File: config.mk
export PLATFORM = asap7
export DESIGN_NAME = usr_cfg_regs
export DESIGN_NICKNAME = d
export VERILOG_FILES = /design/src/rtl/usr_cfg_pkg.sv /design/src/rtl/usr_cfg_rd_pipe.sv /design/src/rtl/usr_cfg_regs.sv
export SDC_FILE = /design/constraint.sdc
export NUM_CORES = 1
export LEC_CHECK = 0
export BUFFER_PORTS_ARGS = -buffer_cell BUFx2_ASAP7_75t_R
export CAP_MARGIN = 10
export CORE_MARGIN = 2
export CORE_UTILIZATION = 40
export CORNER = WC
export DETAILED_ROUTE_END_ITERATION = 12
export GPL_ROUTABILITY_DRIVEN = 0
export SYNTH_ARGS = -nofsm -noshare
export SYNTH_HDL_FRONTEND = slang
export SYNTH_HIERARCHICAL = 1
export SYNTH_MINIMUM_KEEP_SIZE = 0
export SYNTH_SLANG_ARGS = --single-unit
File: constraint.sdc
# times in ps, capacitances in fF
create_clock -name clk -period 760 [get_ports clk]
set_input_delay 76 -clock clk [delete_from_list [all_inputs] [get_ports clk]]
set_output_delay 76 -clock clk [all_outputs]
set_load 5 [all_outputs]
File: src/rtl/usr_cfg_pkg.sv
// Shared constants and helpers for the usr_cfg register responder.
package usr_cfg_pkg;

  localparam logic BANK_CTRL = 1'b0;
  localparam logic BANK_STS  = 1'b1;

  // Wide enough for any supported data width; users slice the low bits.
  localparam int unsigned MAX_DATA_WIDTH = 256;
  localparam logic [MAX_DATA_WIDTH-1:0] UNMAPPED_RD_VAL = '1;

  function automatic int unsigned clog2(input int unsigned n);
    int unsigned r;
    r = 0;
    while ((64'd1 << r) < 64'(n)) r++;
    return (r == 0) ? 1 : r;
  endfunction

endpackage

File: src/rtl/usr_cfg_rd_pipe.sv
// Fixed-latency valid/data delay line for the usr_cfg read return path.
module usr_cfg_rd_pipe #(
  parameter int unsigned LAT = 2,
  parameter int unsigned W   = 32
) (
  input  logic         clk,
  input  logic         rstn,
  input  logic         i_vld,
  input  logic [W-1:0] i_data,
  output logic         o_vld,
  output logic [W-1:0] o_data
);

  logic [LAT-1:0] r_vld;
  logic [W-1:0]   r_data [LAT];

  // NOTE: sequential state uses <= only, so every stage samples the pre-edge value of the one before it.
  // NOTE: the data stages are reset (not just the valids) because o_data must read zero out of reset.
  always_ff @(posedge clk or negedge rstn) begin
    if (!rstn) begin
      r_vld <= '0;
      for (int k = 0; k < LAT; k++) r_data[k] <= '0;
    end else begin
      r_vld[0] <= i_vld;
      if (i_vld) r_data[0] <= i_data;
      // Data only moves with its valid, so the last stage holds between reads.
      for (int k = 1; k < LAT; k++) begin
        r_vld[k] <= r_vld[k-1];
        if (r_vld[k-1]) r_data[k] <= r_data[k-1];
      end
    end
  end

  assign o_vld  = r_vld[LAT-1];
  assign o_data = r_data[LAT-1];

endmodule

File: src/rtl/usr_cfg_regs.sv
// usr_cfg bus responder: control register bank, status bank, pipelined read return.
// Define USR_CFG_RD_CLR_EN for sticky read-to-clear status latches.
module usr_cfg_regs
  import usr_cfg_pkg::*;
#(
  parameter int unsigned REG_ADDR_WIDTH = 32,
  parameter int unsigned REG_DATA_WIDTH = 32,
  parameter int unsigned REG_NUM        = 16,
  parameter int unsigned RD_LAT         = 2,
  parameter logic [REG_DATA_WIDTH-1:0] CFG_RST_VAL = '0
) (
  input  logic                                clk,
  input  logic                                rstn,
  input  logic                                usr_cfg_type,
  input  logic                                usr_wr_en,
  input  logic [REG_ADDR_WIDTH-1:0]           usr_wr_addr,
  input  logic [REG_DATA_WIDTH-1:0]           usr_wr_data,
  input  logic                                usr_rd_en,
  input  logic [REG_ADDR_WIDTH-1:0]           usr_rd_addr,
  output logic                                usr_rd_vld,
  output logic [REG_DATA_WIDTH-1:0]           usr_rd_data,
  output logic [REG_NUM*REG_DATA_WIDTH-1:0]   cfg_regs,
  output logic [REG_NUM-1:0]                  cfg_wr_pulse,
  input  logic [REG_NUM*REG_DATA_WIDTH-1:0]   sts_in,
  output logic                                cfg_err,
  input  logic                                cfg_err_clr
);

  localparam int unsigned IDX_W = clog2(REG_NUM);
  localparam logic [REG_DATA_WIDTH-1:0] UNMAPPED_VAL = UNMAPPED_RD_VAL[REG_DATA_WIDTH-1:0];

  logic [REG_DATA_WIDTH-1:0] r_cfg [REG_NUM];
  logic [REG_NUM-1:0]        r_wr_pulse;
  logic                      r_err;

  logic [REG_DATA_WIDTH-1:0] w_sts_in [REG_NUM];
  logic [REG_DATA_WIDTH-1:0] w_sts_val;
  logic [REG_DATA_WIDTH-1:0] w_rd_data;
  logic [IDX_W-1:0]          w_wr_idx;
  logic [IDX_W-1:0]          w_rd_idx;
  logic                      w_wr_mapped;
  logic                      w_rd_mapped;
  logic                      w_wr_ok;
  logic                      w_err_set;

  assign w_wr_idx    = usr_wr_addr[IDX_W-1:0];
  assign w_rd_idx    = usr_rd_addr[IDX_W-1:0];
  assign w_wr_mapped = usr_wr_addr < REG_ADDR_WIDTH'(REG_NUM);
  assign w_rd_mapped = usr_rd_addr < REG_ADDR_WIDTH'(REG_NUM);
  assign w_wr_ok     = usr_wr_en && w_wr_mapped && (usr_cfg_type == BANK_CTRL);
  assign w_err_set   = (usr_wr_en && !w_wr_ok) || (usr_rd_en && !w_rd_mapped);

  for (genvar i = 0; i < REG_NUM; i++) begin : g_flat
    assign cfg_regs[i*REG_DATA_WIDTH +: REG_DATA_WIDTH] = r_cfg[i];
    assign w_sts_in[i] = sts_in[i*REG_DATA_WIDTH +: REG_DATA_WIDTH];
  end

  always_ff @(posedge clk or negedge rstn) begin
    if (!rstn) begin
      for (int i = 0; i < REG_NUM; i++) r_cfg[i] <= CFG_RST_VAL;
      r_wr_pulse <= '0;
      r_err      <= 1'b0;
    end else begin
      r_wr_pulse <= '0;
      if (w_wr_ok) begin
        r_cfg[w_wr_idx]      <= usr_wr_data;
        r_wr_pulse[w_wr_idx] <= 1'b1;
      end
      if (w_err_set)        r_err <= 1'b1;
      else if (cfg_err_clr) r_err <= 1'b0;
    end
  end

`ifdef USR_CFG_RD_CLR_EN
  logic [REG_DATA_WIDTH-1:0] r_sts [REG_NUM];
  logic                      w_sts_clr;

  assign w_sts_clr = usr_rd_en && w_rd_mapped && (usr_cfg_type == BANK_STS);

  // A live sts_in bit wins over the read-clear in the same cycle.
  always_ff @(posedge clk or negedge rstn) begin
    if (!rstn) begin
      for (int i = 0; i < REG_NUM; i++) r_sts[i] <= '0;
    end else begin
      for (int i = 0; i < REG_NUM; i++) begin
        if (w_sts_clr && (w_rd_idx == IDX_W'(i))) r_sts[i] <= w_sts_in[i];
        else                                      r_sts[i] <= r_sts[i] | w_sts_in[i];
      end
    end
  end

  assign w_sts_val = r_sts[w_rd_idx];
`else
  assign w_sts_val = w_sts_in[w_rd_idx];
`endif

  // NOTE: default first so every path assigns w_rd_data and no latch is inferred.
  always_comb begin
    w_rd_data = UNMAPPED_VAL;
    if (w_rd_mapped) w_rd_data = (usr_cfg_type == BANK_CTRL) ? r_cfg[w_rd_idx] : w_sts_val;
  end

  usr_cfg_rd_pipe #(
    .LAT (RD_LAT),
    .W   (REG_DATA_WIDTH)
  ) u_rd_pipe (
    .clk    (clk),
    .rstn   (rstn),
    .i_vld  (usr_rd_en),
    .i_data (w_rd_data),
    .o_vld  (usr_rd_vld),
    .o_data (usr_rd_data)
  );

  assign cfg_wr_pulse = r_wr_pulse;
  assign cfg_err      = r_err;

endmodule

==> results of run 1 <==
-- worst reg2reg max path, stage by stage (launching register included) --
cell         delay (ps)
DFFASRHQNx1          81
BUFx2               106
INVx2               140
BUFx2               117
AOI21x1              34
-- through the flow --
| stage | instance area [um^2] | hold WS, ps | cells | util |
|---|---|---|---|---|
| floorplan | 597 | 47.8 | 4929 | - |
| CTS | 680 | 0.187 | 6184 | 0.480 |
| finish | 680 | 6.21 | 6185 | 0.480 |
| global route | 680 | 0.380 | 6185 | 0.480 |
| detailed placement | 663 | 85.6 | 6108 | 0.469 |
| global placement | 663 | 85.7 | 6108 | 0.469 |
-- routing by layer --
layer / wire (um) / GRT usage / vias up
M7: 0 / 0 / -
M6: 9 / 0.000414 / 4
M5: 1570 / 0.0579 / 8
M4: 3880 / 0.0897 / 852
M3: 12300 / 0.339 / 4442
M2: 7950 / 0.334 / 29200
M1: - / - / 16800
-- state kept, by name, indices dropped and copies added, names as in the netlist --
signal,count
cfg_err,1
cfg_regs,512
cfg_wr_pulse,16
u_rd_pipe/o_data,32
u_rd_pipe/r_data,32
u_rd_pipe/r_vld,2
-- synth_stat cells (all sizes together) --
cell / count / area [um^2]
AO22: 57 / 7.48
BUF: 443 / 40.0
OR5: 9 / 1.05
NOR2: 33 / 2.89
TIEHI: 2 / 0.0875
NOR3: 32 / 5.13
INV: 651 / 28.5
AOI21: 64 / 7.46
DFFASRHQN: 595 / 226
AO21: 316 / 27.7
OR4: 10 / 1.02
OA21: 544 / 55.5
OA211: 267 / 31.1
NAND2: 168 / 14.7
OR3: 53 / 4.64
OA33: 32 / 4.67
OR2: 157 / 14.0
OAI21: 576 / 67.2
AND3: 32 / 2.80
AND2: 248 / 21.7
AOI211: 32 / 5.60
AO222: 1 / 0.175
AOI22: 14 / 2.04
-- final cells by class --
cell class / instances / area [um^2]
sequential: 595 / 226
tap: 348 / 10.1
clock inverter: 5 / 0.685
clock buffer: 60 / 14.8
multi-input combinational: 2645 / 277
timing repair buffer: 1286 / 96.9
inverter: 651 / 28.6
fill: 7993 / 735
tie: 595 / 26.0
-- logic make-up after synthesis --
group,synth area share
simple gates,0.119
buf+inv,0.120
compound gates,0.366
flops,0.395
other cells,0.000153
-- power breakdown --
part	internal (mW)	switching (mW)	leakage, nW	total, mW
clock	0.319	0.272	322	0.591
combinational	0.105	0.179	5780	0.290
sequential	0.627	0.00574	1800	0.635
total	1.05	0.457	7910	1.52
-- final timing paths --
path	startpoint	end	cells past startpoint
setup / recovery	usr_rd_addr[0]	u_rd_pipe/r_data[49]$_DFFE_PN0P_	8
max in group asynchronous	rstn	cfg_regs[90]$_DFFE_PN0P_	5
hold reg to reg	u_rd_pipe/r_data[57]$_DFFE_PN0P_	u_rd_pipe/o_data[25]$_DFFE_PN0P_	1
hold / removal	usr_wr_data[20]	cfg_regs[500]$_DFFE_PN0P_	2
min in group asynchronous	rstn	cfg_regs[395]$_DFFE_PN0P_	4
setup reg to reg	u_rd_pipe/r_vld[0]$_DFF_PN0_	u_rd_pipe/o_data[8]$_DFFE_PN0P_	4
==> impl_metrics.yaml, run 1 <==
status:
  status: "completed"
timing:
  fmax_mhz: 1800
  tns_ps: 0
  relSlewSlack: 0.135
  finalHoldViolCount: 0
  worst_slew_pin_slew_ps: 277
  period_share: 0.730
  setup_viol: 0
  timing.final.max_slew_violations: 0
  min_period_ps: 555
  rsz0062_at_grt: "false"
  timing.final.ws_setup_ps: 205
  clock_skew_ps: 17.6
floorplan:
  start_util: 0.404
  coreArea_um2: 1410
  die_y_um: 41.8
  placementRows: 139
  dieArea_um2: 1750
  io_pins: 1176
  die_w_um: 41.8
drt:
  drt_wl_total_mm: 25.7
  vias_per_cell: 8.30
  drtIter0Drc: 1155
  drt-wirelength-per-cell_um: 4.15
  drc: 0
  antenna_left: 0
  vias: 51300
  firstDrtPassIters: 7
setup_path:
  worstPathArrival_ps: 661
  end_kind: "flop"
  cp.required_ps: 865
  critPathMostFrequentCell: "AO21x1"
  cp-start-kind: "input pin"
  cp_top_family: "compound AO/OA/AOI/OAI gates"
  worstPathMaxFanout: 70
  crit_buf_inv: 2
  path_cells: "BUFx8, BUFx5, OR2x2, OA211x2, AO21x1, NOR3x1, OA33x2, AO21x1"
  crit_path_max_incr_delay_ps: 121
  cp_slowest_cell: "BUFx5"
  r2r_slack_ps: 250
  worstSetupPathType: "in -> reg"
synth:
  seq_area_frac_synth: 0.395
  avgSynthCellArea_um2: 0.132
  synth_seq_cells: 595
  postSynthCellCount: 4336
  syn-cell-area_um2: 571
  synthDistinctLibCells: 31
  yosysWarnings: 33
worst_hold_path:
  hold_class: "in -> reg"
power_and_ir_drop:
  peakVddDrop_mv: 1.51
  p_per_area_nw_per_um2: 2230
  p_leak_nw: 7910
  finalPower_mw: 1.52
finish:
  layout_common_cells: "BUFx2, INVx1, DFFASRHQNx1, TIEHIx1, OAI21x1"
  drive_above_1_share: 0.447
  fin_nets: 6425
  syn_to_final_growth_pct: 19.0
  final_common_cell: "BUFx2"
  diodes: 0
placement:
  io_buffers: 1175
  detailed_place_hpwl_mm: 20.0
  dp_worst_setup_slack_ps: 90.6
global_route:
  gr-total-overflow: 0
  grt_util_all_layers: 0.167
  grt_max_degree: 100
  grt_pass1_vias: 42900
  grt_pass1_wl_mm: 34.2
clocking:
  root_buffer: "BUFx8"
  cts_buffers: 37
  cts_setup_buffers: 0
  clk_path_buf_depth: 3
  ctsHoldBuffers: 11
  cts.sinks: 595
  clkLatencyLatePin_ps: 144
  cts_tree: "done"
  h-tree-depth: 2
  path_clk_slew_ps: 28
job:
  drv_cap: 0
(Power assumes the default switching activity.)
==> inputs of run 2 (changes only) <==
--- a/config.mk
+++ b/config.mk
@@ -12,6 +12,7 @@
 export CORNER = WC
 export DETAILED_ROUTE_END_ITERATION = 12
 export GPL_ROUTABILITY_DRIVEN = 0
+export PLACE_DENSITY = 0.67
 export SYNTH_ARGS = -nofsm -noshare
 export SYNTH_HDL_FRONTEND = slang
 export SYNTH_HIERARCHICAL = 1
==> constraint.sdc (replaced) <==
# times in ps, capacitances in fF
create_clock -name clk -period 480 [get_ports clk]
set_input_delay 48 -clock clk [delete_from_list [all_inputs] [get_ports clk]]
set_output_delay 48 -clock clk [all_outputs]
set_load 5 [all_outputs]
==> impl_metrics.yaml, run 2 (synthesized netlist as in run 1, its figures left out) <==
power_and_ir_drop:
  p_leak_nw: 8460
  p_sw_uw: 740
  peakVddDrop_mv: 2.41
  swShare: 0.304
  p_int_mw: 1.68
  comb_power_share: 0.199
  clock_power_share: 0.388
  seq_power_share: 0.413
  p_per_area_nw_per_um2: 3440
  finalPower_mw: 2.43
finish:
  final_common_cell: "BUFx2"
  syn_to_final_growth_pct: 23.5
  drive_above_1_share: 0.468
  design_area_um2: 705
  layout.cells.non_filler: 6416
  largest_reg_flops: 512
  fillCellCount: 7683
  layout_common_cells: "BUFx2, INVx1, DFFASRHQNx1, TIEHIx1, OAI21x1"
  fin_nets: 6655
  diodes: 0
  post-route-util: 0.499
setup_path:
  r2r_cells: 6
  worstSetupPathType: "reg -> reg"
  cp_top_family: "simple AND/OR/NAND/NOR gates"
  worstReg2RegStart: "cfg_regs[485]$_DFFE_PN0P_"
  worstPathArrival_ps: 553
  cp-start-kind: "flop"
  end_kind: "flop"
  worstPathMaxFanout: 3
  r2r_slack_ps: 33
  r2r_end: "u_rd_pipe/r_data[37]$_DFFE_PN0P_"
  cp_slowest_cell: "DFFASRHQNx1"
  crit_path_max_incr_delay_ps: 113
  path_cells: "NAND2x1, OA211x2, OR3x1, AND3x1, OA33x2, AO21x1"
  cp.required_ps: 586
  crit_buf_inv: 0
drt:
  antenna_left: 0
  firstDrtPassIters: 5
  drc: 0
  vias_per_cell: 8.19
  wl_m2_mm: 7.63
  routed-wl-m4_mm: 4.34
  drt-wirelength-per-cell_um: 4.04
  drt_wl_total_mm: 25.9
  wl_m3_mm: 12.3
  vias: 52600
  drtIter0Drc: 1134
placement:
  placed_cells: 6284
  placed_area_um2: 684
  detailed_place_hpwl_mm: 20.9
  io_buffers: 1175
worst_hold_path:
  hold_class: "in -> reg"
  min_to: "cfg_regs[469]$_DFFE_PN0P_"
  min-delay-start: "usr_wr_addr[0]"
  whs_path_depth: 4
clocking:
  h-tree-depth: 2
  ctsHoldBuffers: 64
  root_buffer: "BUFx8"
  cts.sinks: 595
  path_clk_slew_ps: 25
  cts_setup_buffers: 0
  clkLatencyLatePin_ps: 147
  clk_path_buf_depth: 3
  cts_buffers: 38
  cts_tree: "done"
timing:
  min_period_ps: 447
  period_share: 0.931
  clock_skew_ps: 16.6
  worst_slew_pin_slew_ps: 287
  timing.final.max_slew_violations: 0
  rsz0062_at_grt: "false"
  tns_ps: 0
  relSlewSlack: 0.103
  setup_viol: 0
  fmax_mhz: 2240
  finalHoldViolCount: 0
floorplan:
  die_w_um: 41.8
  placementRows: 139
  dieArea_um2: 1750
  start_util: 0.404
  die_y_um: 41.8
  coreArea_um2: 1410
  io_pins: 1176
global_route:
  grt_pass1_wl_mm: 34.6
  grt_util_all_layers: 0.169
  grt_max_degree: 65
  gr-total-overflow: 0
  grt_pass1_vias: 44500
job:
  drv_cap: 0
status:
  status: "completed"
## run 2: routing by layer
| metal | vias to the layer above | global-route usage | part of all wire |
|---|---|---|---|
| M6 | 12 | 0.000759 | 0.00058 |
| M4 | 887 | 0.0950 | 0.17 |
| M1 | 17300 | - | - |
| M7 | - | 0.000787 | 0.00081 |
| M5 | 14 | 0.0624 | 0.064 |
| M2 | 29200 | 0.333 | 0.29 |
| M3 | 5132 | 0.342 | 0.47 |
## run 2: worst register-to-register path, stage by stage, from the launching register on
cell         delay (ps)
DFFASRHQNx1         113
NAND2x1              31
OA211x2              45
OR3x1                29
AND3x1               91
OA33x2               70
AO21x1               28
## run 2: how the worst max path moves through the flow
stage | start | end | slack [ps] | cells after the start
3_3_place_gp | usr_wr_addr[13] | cfg_regs[99]$_DFFE_PN0P_ | -61 | 8
3_5_place_dp | usr_wr_addr[13] | cfg_regs[231]$_DFFE_PN0P_ | -59 | 8
4_1_cts | cfg_regs[485]$_DFFE_PN0P_ | u_rd_pipe/r_data[37]$_DFFE_PN0P_ | 48 | 6
6_report | cfg_regs[485]$_DFFE_PN0P_ | u_rd_pipe/r_data[37]$_DFFE_PN0P_ | 33 | 6
5_1_grt | cfg_regs[209]$_DFFE_PN0P_ | u_rd_pipe/r_data[49]$_DFFE_PN0P_ | 37 | 6
2_1_floorplan | usr_wr_addr[13] | cfg_regs[100]$_DFFE_PN0P_ | 16 | 8
## run 2: through the flow
| step | setup slack, ps | hold WS [ps] |
|---|---|---|
| final | 33.3 | 10.6 |
| after floorplan | 16.4 | 19.8 |
| after global routing | 37.2 | 0.557 |
| after detailed placement | -59.3 | 85.7 |
| after global placement | -61.5 | 85.6 |
| after CTS | 48.0 | 1.11 |
## run 2: power by group through the flow
stage	sequential (mW)	combinational [mW]	clock (mW)
2_1_floorplan	1.02	0.284	0
3_3_place_gp	1.03	0.467	0
3_5_place_dp	1.03	0.468	0
4_1_cts	1.00	0.478	0.938
5_1_grt	1.00	0.500	0.974
6_report	1.00	0.483	0.943
## run 2: final cells by class
class,count,area [um^2],share of cell area
tap,348,10.1,0.0144
multi-input combinational,2645,277,0.393
timing repair buffer,1515,122,0.173
tie,595,26.0,0.0369
inverter,651,28.6,0.0406
clock inverter,12,1.56,0.00221
sequential,595,226,0.320
clock buffer,55,14.4,0.0204
==> inputs of run 3 (changes only) <==
--- a/config.mk
+++ b/config.mk
@@ -5,6 +5,7 @@
 export SDC_FILE = /design/constraint.sdc
 export NUM_CORES = 1
 export LEC_CHECK = 0
+export ABC_AREA = 1
 export BUFFER_PORTS_ARGS = -buffer_cell BUFx2_ASAP7_75t_R
 export CAP_MARGIN = 10
 export CORE_MARGIN = 2
@@ -12,7 +13,7 @@
 export CORNER = WC
 export DETAILED_ROUTE_END_ITERATION = 12
 export GPL_ROUTABILITY_DRIVEN = 0
-export PLACE_DENSITY = 0.67
+export PLACE_DENSITY = 0.66
 export SYNTH_ARGS = -nofsm -noshare
 export SYNTH_HDL_FRONTEND = slang
 export SYNTH_HIERARCHICAL = 1
==> impl_metrics.yaml, run 3 <==
clocking:
  cts_setup_buffers: 0
  path_clk_slew_ps: 25
  cts_tree: "done"
  cts_buffers: 39
  clkLatencyLatePin_ps: 157
  h-tree-depth: 2
  clk_path_buf_depth: 3
  root_buffer: "BUFx8"
  cts.sinks: 595
finish:
  largest_reg_flops: 512
  fin_nets: 7386
  drive_above_1_share: 0.334
  syn_to_final_growth_pct: 21.8
  fillCellCount: 8716
  final_common_cell: "BUFx2"
  diodes: 0
  layout_common_cells: "BUFx2, OAI21x1, INVx1, DFFASRHQNx1, TIEHIx1"
power_and_ir_drop:
  finalPower_mw: 2.50
  peakVddDrop_mv: 2.02
  p_per_area_nw_per_um2: 3140
  p_leak_nw: 8640
global_route:
  grt_max_degree: 65
  grt_util_all_layers: 0.164
  grt_pass1_vias: 48600
  grt_pass1_wl_mm: 37.5
  gr-total-overflow: 0
timing:
  timing.final.max_slew_violations: 0
  rsz0062_at_grt: "false"
  clock_skew_ps: 26.6
  worst_slew_pin_slew_ps: 242
  min_period_ps: 439
  relSlewSlack: 0.244
  fmax_mhz: 2280
  setup_viol: 0
  finalHoldViolCount: 0
  timing.final.ws_setup_ps: 41.5
  period_share: 0.914
synth:
  synthDistinctLibCells: 33
  postSynthCellCount: 4993
  synth-adder-area-share: 0
  synth_comb_area_leader: "compound AO/OA/AOI/OAI gates"
  synth_seq_cells: 595
  yosys-top-cells-count: "OAI21x1, INVx1, DFFASRHQNx1"
  synth_top_area_frac: 0.345
  ys_async_sr_fraction: 1.00
  synth_compound_area_frac: 0.334
  syn-cell-area_um2: 654
  synth_top_area_cell: "DFFASRHQNx1"
  synth_ff_type: "DFFASRHQNx1"
  synthSimpleGateAreaFrac: 0.207
  avgSynthCellArea_um2: 0.131
  synth_area_leaders: "DFFASRHQNx1, OAI21x1, NAND3x1, AO21x1, NAND2x1"
  synth_xor_area_frac: 0
  seq_area_frac_synth: 0.345
  yosysWarnings: 33
  yosysMostFrequentCell: "OAI21x1"
status:
  status: "completed"
setup_path:
  cp_slowest_cell: "DFFASRHQNx1"
  worstPathMaxFanout: 3
  critPathMostFrequentCell: "OAI21x1"
  path_cells: "INVx1, OA21x2, OAI21x1, AOI21x1, AND2x2, OAI21x1, NAND3x1, NAND2x1, OAI21x1"
  worstSetupPathType: "reg -> reg"
  r2r_cells: 9
  cp.required_ps: 580
  cp_num_cells: 9
  cp_top_family: "compound AO/OA/AOI/OAI gates"
  cp-start-kind: "flop"
  worstPathArrival_ps: 539
  end_kind: "flop"
  crit_buf_inv: 1
  crit_path_max_incr_delay_ps: 86
placement:
  io_buffers: 1175
  dp_worst_setup_slack_ps: -44.0
  detailed_place_hpwl_mm: 22.9
drt:
  drt-wirelength-per-cell_um: 3.92
  vias_per_cell: 7.95
  drt_wl_total_mm: 28.1
  vias: 57000
  drc: 0
  drtIter0Drc: 1135
  antenna_left: 0
  firstDrtPassIters: 4
floorplan:
  die_w_um: 44.4
  start_util: 0.403
  placementRows: 149
  coreArea_um2: 1620
  dieArea_um2: 1970
  die_y_um: 44.4
  io_pins: 1176
worst_hold_path:
  whs_path_depth: 4
  hold_class: "in -> reg"
job:
  drv_cap: 0
-- run 3: changes by cell type after synthesis, moves of 72 or more --
cell,change
AO21x1,+155
NAND3x1,+293
OAI21x1,+353
OA211x2,-267
AOI21x1,+161
OA21x2,-241
NOR2x1,+211
NAND2x1,+271
AND2x2,-148
OR2x2,-72
-- run 3: cell type report --
type	instances	area [um^2]	share of cell area
tie cells	595	26.0	0.0327
clock inverters	16	2.99	0.00376
inverters	681	30.4	0.0382
flip-flops and latches	595	226	0.283
multi-input cells	3227	354	0.444
clock buffers	56	14.8	0.0186
repair buffers	1633	132	0.165
well taps	373	10.9	0.0137
-- run 3: power by group --
part / leakage, nW / switching (mW) / internal [mW] / total, mW
Clock: 354 / 0.474 / 0.531 / 1.01
Sequential: 1450 / 0.00648 / 0.829 / 0.837
Combinational: 6840 / 0.414 / 0.238 / 0.659
-- run 3: routing by layer --
metal / global-route usage / up-vias / routed length (um)
M1: - / 19200 / -
M2: 0.327 / 32000 / 8420
M3: 0.345 / 5060 / 13800
M4: 0.0689 / 820 / 4090
M5: 0.0602 / 8 / 1840
M6: 0 / 2 / 2
M7: 0 / - / 0
-- run 3: final timing paths --
| kind | start | to | slack (ps) |
|---|---|---|---|
| max in group asynchronous | rstn | cfg_regs[249]$_DFFE_PN0P_ | 336 |
| min in group asynchronous | rstn | cfg_wr_pulse[5]$_DFF_PN0_ | 18 |
| max | cfg_regs[210]$_DFFE_PN0P_ | u_rd_pipe/r_data[50]$_DFFE_PN0P_ | 41 |
| min reg2reg | u_rd_pipe/r_data[58]$_DFFE_PN0P_ | u_rd_pipe/r_data[58]$_DFFE_PN0P_ | 83 |
| max reg2reg | cfg_regs[210]$_DFFE_PN0P_ | u_rd_pipe/r_data[50]$_DFFE_PN0P_ | 41 |
| min | usr_wr_data[1] | cfg_regs[65]$_DFFE_PN0P_ | 14 |
-- run 3: stage by stage --
step	utilization	cells	TNS [ps]	hold slack [ps]	cell area, um^2
4_1_cts	0.490	7176	0	0.0746	796
2_1_floorplan	-	5586	0	19.8	679
6_report	0.490	7176	0	13.5	796
5_1_grt	0.490	7176	0	1.09	796
3_5_place_dp	0.476	7018	-938	80.9	772
3_3_place_gp	0.476	7018	-866	82.3	772
-- run 3: worst reg2reg max path: cells and delay by family (launching register included) --
family                 cells  stage delay (ps)
buffers and inverters      1               33
DFF                        1               86
and+or+nand+nor            3              114
AOI/OAI and AO/OA          5              150
-- run 3: repair_timing --
action / CTS / global route
setup endpoints to repair: 0 / 0
hold buffers: 86 / 0
endpoints found under the hold margin: 332 / 0
-- run 3: cells by family after synthesis --
kind of cell    Yosys count
other cells               2
compound gates         1986
simple gates           1241
buf+inv                1169
flops                   595
